`config.mk`:
```
export PLATFORM = asap7
export DESIGN_NAME = mips_imem_loader
export DESIGN_NICKNAME = d
export VERILOG_FILES = /design/src/rtl/mips_imem_loader.sv
export SDC_FILE = /design/constraint.sdc
export NUM_CORES = 1
export LEC_CHECK = 0
export ABC_CLOCK_PERIOD_IN_PS = 270
export BUFFER_PORTS_ARGS = -buffer_cell BUFx2_ASAP7_75t_R
export CAP_MARGIN = 20
export CORE_MARGIN = 1
export CORE_UTILIZATION = 45
export CORNER = BC
export CTS_CLUSTER_SIZE = 24
export DETAILED_ROUTE_END_ITERATION = 10
export PLACE_DENSITY = 0.7
export SKIP_LAST_GASP = 1
export SLEW_MARGIN = 5
export SYNTH_ARGS = -nofsm -noshare
export SYNTH_HDL_FRONTEND = slang
export SYNTH_SLANG_ARGS = --single-unit
```
`constraint.sdc`:
```
# times in ps, capacitances in fF
create_clock -name CLK -period 270 [get_ports CLK]
set_input_delay 0 -clock CLK [delete_from_list [all_inputs] [get_ports CLK]]
set_output_delay 0 -clock CLK [all_outputs]
set_load 5 [all_outputs]
```
`src/rtl/mips_imem_loader.sv`:
```
// Instruction-memory loader: accepts 32-bit words on a valid/ready stream and writes
// each one as four little-endian byte writes, holding the CPU while a load is in progress.
module mips_imem_loader #(
  parameter int MEM_BYTES = 128,
  parameter int BASE_ADDR = 0
) (
  input  logic        CLK,
  input  logic        RST,
  input  logic        START,
  input  logic [31:0] WORD_IN,
  input  logic        WORD_LAST,
  input  logic        WORD_VALID,
  output logic        WORD_READY,
  output logic        MEM_WE,
  output logic [31:0] MEM_WADDR,
  output logic [7:0]  MEM_WDATA,
  output logic        CPU_HOLD,
  output logic        DONE,
  output logic        OVERFLOW,
  output logic [31:0] BYTES_WRITTEN
);

  localparam logic [31:0] MEM_BYTES_W = 32'(MEM_BYTES);
  localparam logic [31:0] BASE_ADDR_W = 32'(BASE_ADDR);

  typedef enum logic [2:0] {
    IDLE,
    WAIT_WORD,
    WRITE,
    DONE_S,
    ERROR_S
  } state_t;

  state_t      state_q, state_d;
  logic [31:0] ptr_q, ptr_d;
  logic [1:0]  idx_q, idx_d;
  logic [31:0] word_q, word_d;
  logic        last_q, last_d;
  logic [31:0] bytes_q, bytes_d;

  always_ff @(posedge CLK) begin
    if (RST) begin
      state_q <= IDLE;
      ptr_q   <= '0;
      idx_q   <= '0;
      word_q  <= '0;
      last_q  <= 1'b0;
      bytes_q <= '0;
    end else begin
      state_q <= state_d;
      ptr_q   <= ptr_d;
      idx_q   <= idx_d;
      word_q  <= word_d;
      last_q  <= last_d;
      bytes_q <= bytes_d;
    end
  end

  always_comb begin
    state_d = state_q;
    ptr_d   = ptr_q;
    idx_d   = idx_q;
    word_d  = word_q;
    last_d  = last_q;
    bytes_d = bytes_q;
    case (state_q)
      IDLE, DONE_S, ERROR_S: begin
        if (START) begin
          state_d = WAIT_WORD;
          ptr_d   = '0;
          bytes_d = '0;
        end
      end
      WAIT_WORD: begin
        if (WORD_VALID) begin
          word_d  = WORD_IN;
          last_d  = WORD_LAST;
          idx_d   = '0;
          state_d = WRITE;
        end
      end
      WRITE: begin
        ptr_d   = ptr_q + 32'd1;
        bytes_d = bytes_q + 32'd1;
        idx_d   = idx_q + 2'd1;
        // LAST wins over a full memory: a program that exactly fills it is a clean load.
        if (idx_q == 2'd3) begin
          if (last_q) begin
            state_d = DONE_S;
          end else if (ptr_d == MEM_BYTES_W) begin
            state_d = ERROR_S;
          end else begin
            state_d = WAIT_WORD;
          end
        end
      end
      default: state_d = IDLE;
    endcase
  end

  assign WORD_READY    = (state_q == WAIT_WORD);
  assign MEM_WE        = (state_q == WRITE);
  assign MEM_WADDR     = BASE_ADDR_W + ptr_q;
  assign MEM_WDATA     = MEM_WE ? 8'(word_q >> {idx_q, 3'b000}) : 8'h00;
  assign CPU_HOLD      = (state_q == WAIT_WORD) || (state_q == WRITE);
  assign DONE          = (state_q == DONE_S);
  assign OVERFLOW      = (state_q == ERROR_S);
  assign BYTES_WRITTEN = bytes_q;

endmodule

```
* Yosys cells after proc, flatten, opt, wreduce, memory -nomap -nowiden *
Index checks and enable logic that the tools add are counted.

cells by class
  multipliers = 0
  equal/unequal tests = 9
  mux-type cells = 12
  add/sub/neg operators = 3
  div/mod/pow operators = 0
  reductions and logical operators = 9
  magnitude comparators = 0
  shifts and indexed selects = 1
  bitwise operators = 0

operators with widths
  operator               number
  $pmux 32 s2            2
  $add 32x1->32 const B  2
  $eq 32x8->1 const B    1
  $mux 32                1
  $shr 32x5->8           1
  $mux 3                 5
  $pmux 3 s3             1
  $mux 8                 1
  $eq 3x2->1 const B     2
  $reduce_and 2->1       3
  $ne 2x2->1 const B     2
  $pmux 2 s2             1
  $reduce_bool 2->1      2
  $eq 3x1->1 const B     1
  $eq 3x3->1 const B     1
  $logic_not 3->1        1
  $reduce_and 3->1       1
  $reduce_or 3->1        1
  $add 2x1->2 const B    1
  $eq 2x2->1 const B     1
  $mux 2                 1
  $ne 2x1->1 const B     1
  $logic_or 1x1->1       1

word-level totals
  memory bits (writable) = 0
  register bits after elaboration = 102
  memories = 0
  input bits = 37
  memory bits (read-only) = 0
  bits in latches = 0
  output and inout port bits = 77
  word-level logic and storage cells = 40

* Depth between registers and ports, before layout *
Gate-level depths: netlist (run 1).

  word-level depth = 6
  mapped depth = 10
  mapped depth without buffers = 7

* Least setup slack after synthesis (run 1) *
OpenSTA, ideal clock, no wires.

  path kind = register to register
  from = register ptr_q[4]
  to = register state_q[2]
  path buffers = 3
  library setup time = 15.3 ps
  cell stages (with the launch flop) = 11
  clock period less this slack = 277.3 ps
  data required time = 254.7 ps
  data arrival time = 261.9 ps
  setup slack = -7.3 ps
  cells stage by stage = DFFHQNx1 -> BUFx6f -> OR4x2 -> OR3x1 -> BUFx6f -> BUFx12f -> OR3x2 -> AOI22x1 -> AND5x1 -> AND5x1 -> AO33x2

on the way
  word-level cells in the longest chain between the ends = 6

ends and longest elaborated chain
  what                    RTL line  RTL
  from (decl)             35        logic [31:0] ptr_q, ptr_d;
  from (signal assigned)  51        ptr_q <= ptr_d;
  $add 32x1->32           83        ptr_d = ptr_q + 32'd1;
  $eq 32x8->1             90        end else if (ptr_d == MEM_BYTES_W) begin
  $mux 3                  90
  $mux 3                  88        if (last_q) begin
  $mux 3                  87        if (idx_q == 2'd3) begin
  $pmux 3 s3              66        case (state_q)
  to (signal assigned)    50        state_q <= state_d;
  to (decl)               34        state_t state_q, state_d;

No other way between the ends. The select of a mux whose other input is x is not followed.
A chain may end at the register's enable or synchronous reset.

* Final worst setup path (run 1) *
  from = register ptr_q[10]
  to = register state_q[2]

The elaborated chain is that of the path after synthesis.

==> results of run 1 <==
[worst paths after layout]
path	start	end	slack, ps
worst min-delay path	WORD_IN[5]	word_q[5]	2
worst max register to register	ptr_q[10]	state_q[2]	7
worst max-delay path	ptr_q[10]	state_q[2]	7
worst min register to register	BYTES_WRITTEN[6]	BYTES_WRITTEN[6]	47
[state kept, by name, indices dropped and copies added (netlist names)]
name / flops
BYTES_WRITTEN: 32
idx_q: 2
last_q: 1
ptr_q: 32
state_q: 3
word_q: 32
[synth_stat cells, drive strengths merged (7+ instances only)]
library cell	instances	share of area [%]
AND2	22	2.2
AND3	16	1.6
AND5	7	0.94
AO21	61	6.1
AO32	7	0.94
AOI21	25	3.4
BUF	54	4.9
DFFHQN	102	34
INV	89	4.5
NAND2	52	5.2
NOR2	28	2.8
OA21	40	4.7
OA211	67	9.0
OAI21	17	2.3
OAI22	8	1.3
OR2	22	2.2
OR3	44	4.5
OR4	24	2.8
OR5	9	1.2
[power groups by stage]
| stage | logic, mW | registers [mW] | clock network, mW |
|---|---|---|---|
| final | 0.933 | 0.712 | 0.430 |
| after detailed placement | 0.854 | 0.736 | 0 |
| after CTS | 0.926 | 0.712 | 0.430 |
| after global routing | 0.973 | 0.715 | 0.448 |
| after floorplan | 0.742 | 0.733 | 0 |
| after global placement | 0.847 | 0.735 | 0 |
[final cells by class]
class	count	area (um^2)	share of cell area, %
Multi-Input combinational cell	478	49.0	44.7
Sequential cell	102	29.7	27.1
Timing Repair Buffer	274	20.9	19.1
Inverter	89	3.92	3.58
Tap cell	102	2.97	2.71
Clock buffer	11	1.79	1.64
Clock inverter	5	1.18	1.08
[metal layers]
layer / up-vias / GRT usage, %
M2: 4138 / 23.4
M1: 3017 / -
M4: 86 / 2.46
M3: 482 / 22.1
M5: 2 / 3.06
M7: - / 0
M6: 2 / 0
[cells by family after synthesis]
kind of cell           synth area share (%)
AO/OA/AOI/OAI                          30.6
AND/OR/NAND/NOR                        24.9
buffers and inverters                  9.39
flip-flops                             34.2
XOR/XNOR                              0.923
[per-stage QoR]
step	hold WS [ps]	setup TNS (ps)
global route	0.0577	0
finish	1.92	0
detailed placement	22.6	0
global placement	22.4	0
floorplan	5.97	-5.30
CTS	0.0890	0
[critical path: stages, from the launching register on]
cell and delay, ps:
DFFHQNx1 51, OR4x1 33, OR5x1 40, OR3x1 34, XNOR2x2 28, OA21x2 16, AND5x1 30, AO33x2 22
[repair_timing]
| item | in CTS | in global routing |
|---|---|---|
| hold buffers | 108 | 4 |
| endpoints found under the hold margin | 41 | 4 |
| resized for setup | 1 | 0 |
| setup endpoints to repair | 9 | 9 |
==> metrics.txt, run 1 <==
status completed; Synth Flop Type DFFHQNx1; Die Y 15.9 um; Clock Sinks 102; total iterations of the first detailed-routing run 4; Peak VDD IR 0.00723 V; Post-synth ARST share 0%; Cells on Worst Hold Path 5; global-route wire length before repair 3470 um; Syn Nets 760; Setup Crit Path Kind reg2reg; fin crit share 97.3%; P&R area growth vs syn 26.1%; Sw Ratio 38.1%; RSZ-0062 raised after global routing false; Comb pwr share 45.0%; Slew HR 61.6%; Worst Reg-to-Reg Cells 7; most frequent cells in the layout BUFx2 (225), DFFHQNx1 (102), INVx1 (88); Filler cells 990; sequential share of power 34.3%; MaxCap Viol Count 0; HP Class in2reg; via count 7727; M3 wire length 1090 um; most common cell after layout, fill and taps aside BUFx2; overall die area 253 um^2; postcts setup bufs 0; CTS tree done; WL M2 792 um; Worst EP arrival 306 ps; minimum clock period 263 ps; Leak 74.6 nW; DRC 0; diodes inserted 0; dpl ws 9.06 ps; total track usage 10.5%; Mapped Area 86.9 um^2; Pwr Density 18900 nW/um^2; Critical Path RT 313 ps; Placement Cell Area 98.5 um^2; synth warn 1; gpl congestion 0.584; clock buffer depth 2; Worst-path clk slew 27 ps; initial drt markers 208; Root Driver BUFx4; H-tree levels 3; Nets 991; worst setup margin 7.28 ps; fraction of layout cells with a size suffix above 1 48.0%; largest net degree at the start of global routing 53; cts bufs inserted 9; Worst setup EP type register; post-layout util 57.6%; type of origin of the critical path register; post-detailed-route wirelength per cell 2.05 um; starting density of the core 45.7%; Clock power frac 20.7%; final cell count without fillers 1061; M4 Wirelength 208 um; Yosys cell types 34; WL final 2170 um; Worst-Margin Slew 123 ps; PortBufs 113; Clock Skew 4.12 ps; grt total ovfl 0; P_int 1.28 mW; register area share after synthesis 34.2%; max-slew violations 0; vias in the first global route 7371; Placed Cells 934; vias per cell 7.28; final setup fails 0; Post-Syn Instances 723; num rows 51; die span in x 15.9 um; Detail Route Antenna Nets 0; final instance area 110 um^2; Max FO, Critical Path 6; worst skew pair latency 52 ps; Seq cells post-synth 102; synthesized area per cell 0.120 um^2; Achievable Freq 3810 MHz; Power Total 2.08 mW; Core ar. 190 um^2; final hold vios 0; Net Switching 0.791 mW; DP HPWL 1520 um; io pins 114
No activity file was read; power rests on OpenSTA's default activity.
==> run 2, diff against run 1 <==
Settings changed: ABC_AREA set to 1, CORE_UTILIZATION 45 to 35, PLACE_DENSITY 0.7 to not set.
==> metrics.txt, run 2 <==
Leak 72.5 nW (-2.9%); Core ar. 256 um^2 (+35%); final setup fails 0 (unchanged); Clock Sinks 102 (unchanged); fin crit share 96.3% (-0.96 points); via count 7448 (-3.6%); Post-synth ARST share 0% (unchanged); HP Class in2reg; worst path cell trace NOR2x1 > NAND2x1 > NOR2x1 > NAND2x1 > XOR2x2 > NAND2x1 > NOR2x1 > NAND2x1 > NOR2x1 > NAND3x1 > OAI21x1 > AOI21x1; largest net degree at the start of global routing 44 (-17%); total iterations of the first detailed-routing run 4 (unchanged); Max FO, Critical Path 5 (-1); Worst setup EP type register; vias per cell 6.49 (-11%); Worst-Margin Slew 113 ps (-9.62 ps); synth warn 1 (unchanged); global-route wire length before repair 3490 um (+0.49%); type of origin of the critical path register; PortBufs 113 (unchanged); Post-Syn Instances 776 (+7.3%); Worst EP arrival 301 ps (-5 ps); diodes inserted 0 (unchanged); Root Driver BUFx4; grt total ovfl 0 (unchanged); clock buffer depth 2 (unchanged); most common cell in the synthesized netlist INVx1; final hold vios 0 (unchanged); Worst path slowest cell DFFHQNx1; register area share after synthesis 32.5% (-1.7 points); Critical Path RT 311 ps (-2 ps); RSZ-0062 raised after global routing true; dominant cell type by area after synthesis DFFHQNx1; Pwr Density 14800 nW/um^2 (-22%); synthesized area per cell 0.118 um^2 (-1.9%); Clock Skew 5.74 ps (+1.62 ps); total track usage 8.24% (-2.3 points); hold slack 2.13 ps (+0.208 ps); most common cell after layout, fill and taps aside BUFx2; Achievable Freq 3840 MHz (+0.99%); Setup Crit Path Kind reg2reg; io pins 114 (unchanged); top post-synthesis cells by count INVx1 (103), DFFHQNx1 (102), NOR2x1 (89); top cells by area, synth DFFHQNx1 (33%), NOR2x1 (8.5%), NAND2x1 (8.3%), AOI21x1 (5.4%), OA21x2 (5.1%); DP HPWL 1590 um (+4.7%); P&R area growth vs syn 26.5%; Detail Route Antenna Nets 0 (unchanged); most frequent cells in the layout BUFx2 (250), INVx1 (102), DFFHQNx1 (101); share of the synthesized area in the top cell type 32.5% (-1.7 points); initial drt markers 100 (-52%); max-slew violations 0 (unchanged); die span in x 18.2 um (+14%); post-layout util 45.1% (-12 points); Mapped Area 91.5 um^2 (+5.3%); gpl congestion 0.571 (-2.1%); Die Y 18.2 um (+14%); Peak VDD IR 0.00416 V (-43%); status completed; Slew HR 64.6% (+3.0 points); worst skew pair latency 54 ps (+2 ps); Nets 1062 (+7.2%); MaxCap Viol Count 0 (unchanged); Filler cells 1366 (+38%); Yosys cell types 35 (+2.9%); worst setup margin 9.86 ps (+2.58 ps); WL final 2220 um (+2.2%); overall die area 330 um^2 (+31%); Syn Nets 813 (+7.0%); critical path buffer and inverter count 0 (unchanged); Seq cells post-synth 102 (unchanged); fraction of layout cells with a size suffix above 1 42.2% (-5.7 points); minimum clock period 260 ps (-2.58 ps); cts bufs inserted 9 (unchanged); H-tree levels 3 (unchanged); Synth Flop Type DFFHQNx1; CTS tree done; vias in the first global route 7225 (-2.0%); starting density of the core 35.7% (-10 points); dpl ws 11.5 ps (+2.39 ps); Largest delay share family, worst path simple AND/OR/NAND/NOR gates; largest stage delay on the critical path 54 ps (+3 ps); Worst-path clk slew 31 ps (+3 ps); post-detailed-route wirelength per cell 1.93 um (-5.6%); DRC 0 (unchanged); num rows 59 (+16%)
run 2: cell types whose count changed after synthesis, moves of 17 or more:
cell     previous run  this run
AOI21x1            25        42
OA211x2            67        19
AO32x1              7        25
OR2x2              22         1
NOR2x1             28        89
OR3x1              41         1
OR4x1              23         5
AND2x2             22        49
NAND2x1            52        87
run 2: cell type report:
| class | instances | area (um^2) | area share (%) |
|---|---|---|---|
| Clock inverter | 7 | 2.04 | 1.76 |
| Inverter | 110 | 4.93 | 4.26 |
| Tap cell | 118 | 3.44 | 2.97 |
| Timing Repair Buffer | 277 | 20.8 | 17.9 |
| Sequential cell | 102 | 29.8 | 25.7 |
| Clock buffer | 9 | 0.919 | 0.794 |
| Multi-Input combinational cell | 525 | 53.9 | 46.6 |
run 2: worst min-delay path, delay by kind of cell:
| kind | cells | cell delay, ps |
|---|---|---|
| compound gates | 2 | 15 |
| buf+inv | 4 | 54 |
run 2: per-layer routing:
metal / global-route usage, % / wire (um) / share of wire, %
M2: 18.6 / 906 / 41
M4: 2.98 / 182 / 8.2
M3: 16.9 / 1070 / 48
M7: 0 / 0 / 0
M5: 1.54 / 58 / 2.6
M6: 0 / 0 / 0
run 2: report_power, final:
group	leakage [nW]	switching (mW)	total, mW	internal, mW
clock network	1.65	0.263	0.382	0.119
registers	16.8	0.0407	0.696	0.655
logic	54.0	0.352	0.639	0.287
total	72.5	0.655	1.72	1.06
run 2: timing repair:
action	4_1_cts	5_1_grt
setup buffers	1	3
pin swaps	0	1
endpoints found under the hold margin	50	0
endpoints found under the setup margin	5	5
hold buffers	137	0
gates resized for setup	1	1
run 2: worst paths after layout:
check	to	cells past startpoint	startpoint	slack [ps]
worst max-delay path	state_q[0]	12	ptr_q[7]	10
worst min-delay path	BYTES_WRITTEN[21]	6	RST	2
worst max register to register	state_q[0]	12	ptr_q[7]	10
worst min register to register	BYTES_WRITTEN[12]	1	BYTES_WRITTEN[12]	36
run 2: through the flow:
stage               area, um^2  instances  TNS (ps)  power (mW)
floorplan                 91.5        776         0        1.19
global placement           102        992         0        1.28
detailed placement         102        992         0        1.28
CTS                        116       1146         0        1.73
global route               116       1148    -0.310        1.77
finish                     116       1148         0        1.72
run 2: cell families after synthesis:
family                 count (synthesis)  share of synthesized area [%]
AO/OA/AOI/OAI                        235                           28.7
XOR/XNOR                               3                          0.526
buffers and inverters                149                           8.59
flip-flops                           102                           32.5
AND/OR/NAND/NOR                      287                           29.6
==> run 3, diff against run 2 <==
Settings changed: ABC_AREA 1 to not set.
==> metrics.txt, run 3 (same netlist as run 1, synthesis figures left out) <==
status completed; Worst-Margin Slew 79.3 ps (-33.9 ps); vias in the first global route 6960 (-3.7%); Cells on Worst Hold Path 5 (-1); total track usage 8.12% (-0.12 points); Worst EP arrival 301 ps (about the same); starting density of the core 35.3% (-0.37 points); max-slew violations 0 (unchanged); post-layout util 45.0% (-0.18 points); Root Driver BUFx4; initial drt markers 125 (+25%); die span in x 17.8 um (-2.2%); overall die area 315 um^2 (-4.4%); diodes inserted 0 (unchanged); total iterations of the first detailed-routing run 4 (unchanged); most frequent cells in the layout BUFx2 (225), DFFHQNx1 (102), INVx1 (88); MaxCap Viol Count 0 (unchanged); hold slack 2.45 ps (+0.318 ps); H-tree levels 3 (unchanged); Leak 76.1 nW (+5.0%); worst path cell trace OR5x1 > OR5x1 > OR3x2 > OR5x1 > OR4x1 > AOI21x1; Nets 1002 (-5.6%); Achievable Freq 3820 MHz (-0.64%); Critical Path RT 309 ps (-2 ps); type of origin of the critical path register; worst skew pair latency 52 ps (-2 ps); CTS tree done; DRC 0 (unchanged); io pins 114 (unchanged); grt total ovfl 0 (unchanged); PortBufs 113 (unchanged); via count 7571 (+1.7%); Die Y 17.8 um (-2.2%); Worst Reg-to-Reg Cells 6 (-6); internal reg-to-reg setup slack 8 ps (-2 ps); vias per cell 6.98 (+7.6%); Slew HR 75.2% (+11 points); clock buffer depth 2 (unchanged); Core ar. 246 um^2 (-4.0%); Detail Route Antenna Nets 0 (unchanged); postcts setup bufs 0 (-1); final setup fails 0 (unchanged); WL final 2140 um (-3.6%); Pwr Density 19000 nW/um^2 (+28%); num rows 58 (-1.7%); RSZ-0062 raised after global routing false; post-detailed-route wirelength per cell 1.97 um (+2.0%); Clock Skew 4.52 ps (-1.22 ps); largest net degree at the start of global routing 37 (-16%); P&R area growth vs syn 27.3%; Clock Sinks 102 (unchanged); Peak VDD IR 0.00676 V (+63%); gpl congestion 0.554 (-3.0%); cts bufs inserted 9 (unchanged); Worst setup EP type register; # hold bufs at CTS 104 (-24%); Setup Crit Path Kind reg2reg; post-cts resize count 0 (-1); global-route wire length before repair 3410 um (-2.2%); fraction of layout cells with a size suffix above 1 48.5% (+6.3 points); TNS Setup 0 ps (unchanged); final hold vios 0 (unchanged); Worst-path clk slew 26 ps (-5 ps); largest stage delay on the critical path 45 ps (-9 ps); minimum clock period 262 ps (+1.69 ps); Worst path slowest cell OR5x1; Max FO, Critical Path 6 (+1); HP Class in2reg; most common cell after layout, fill and taps aside BUFx2; DP HPWL 1530 um (-3.7%); fin crit share 97.0% (+0.62 points); CP most frequent cell OR5x1
[run 3: final timing paths]
path | from | end
max | BYTES_WRITTEN[12] | BYTES_WRITTEN[31]
min | WORD_IN[31] | word_q[31]
min reg2reg | BYTES_WRITTEN[6] | BYTES_WRITTEN[6]
max reg2reg | BYTES_WRITTEN[12] | BYTES_WRITTEN[31]
[run 3: metrics by stage]
stage               setup WS (ps)  power (mW)  area (um^2)  std cells
floorplan                   -5.30        1.47         86.9        723
global placement             9.92        1.60         99.7        958
detailed placement           8.78        1.60         99.7        958
CTS                          10.6        2.10          110       1077
global route                 2.85        2.17          111       1085
finish                       8.17        2.10          111       1085
[run 3: area by class of cell]
cell class                      count  area (um^2)
Multi-Input combinational cell    478         49.0
Sequential cell                   102         29.7
Clock inverter                      3        0.525
Timing Repair Buffer              285         21.8
Clock buffer                       12         2.23
Tap cell                          116         3.38
Inverter                           89         3.91
Fill cell                        1342          135
[run 3: metal layers]
metal	global-route usage (%)	wire length (um)	vias to the layer above	part of all wire, %
M1	-	-	3038	-
M2	19.9	905	4068	42
M3	16.0	1010	406	47
M4	1.79	174	59	8.1
M5	1.86	46	0	2.2
M6	0	0	0	0
M7	0	0	-	0
[run 3: critical path, delay by kind of cell (launching register included)]
kind | cells | cell delay (ps)
DFF | 1 | 43
AOI/OAI and AO/OA | 1 | 9
and+or+nand+nor | 5 | 195
[run 3: power breakdown]
part / switching (mW) / internal (mW) / leakage, nW
clock: 0.217 / 0.237 / 2.30
combinational: 0.517 / 0.422 / 57.0
sequential: 0.0369 / 0.673 / 16.8
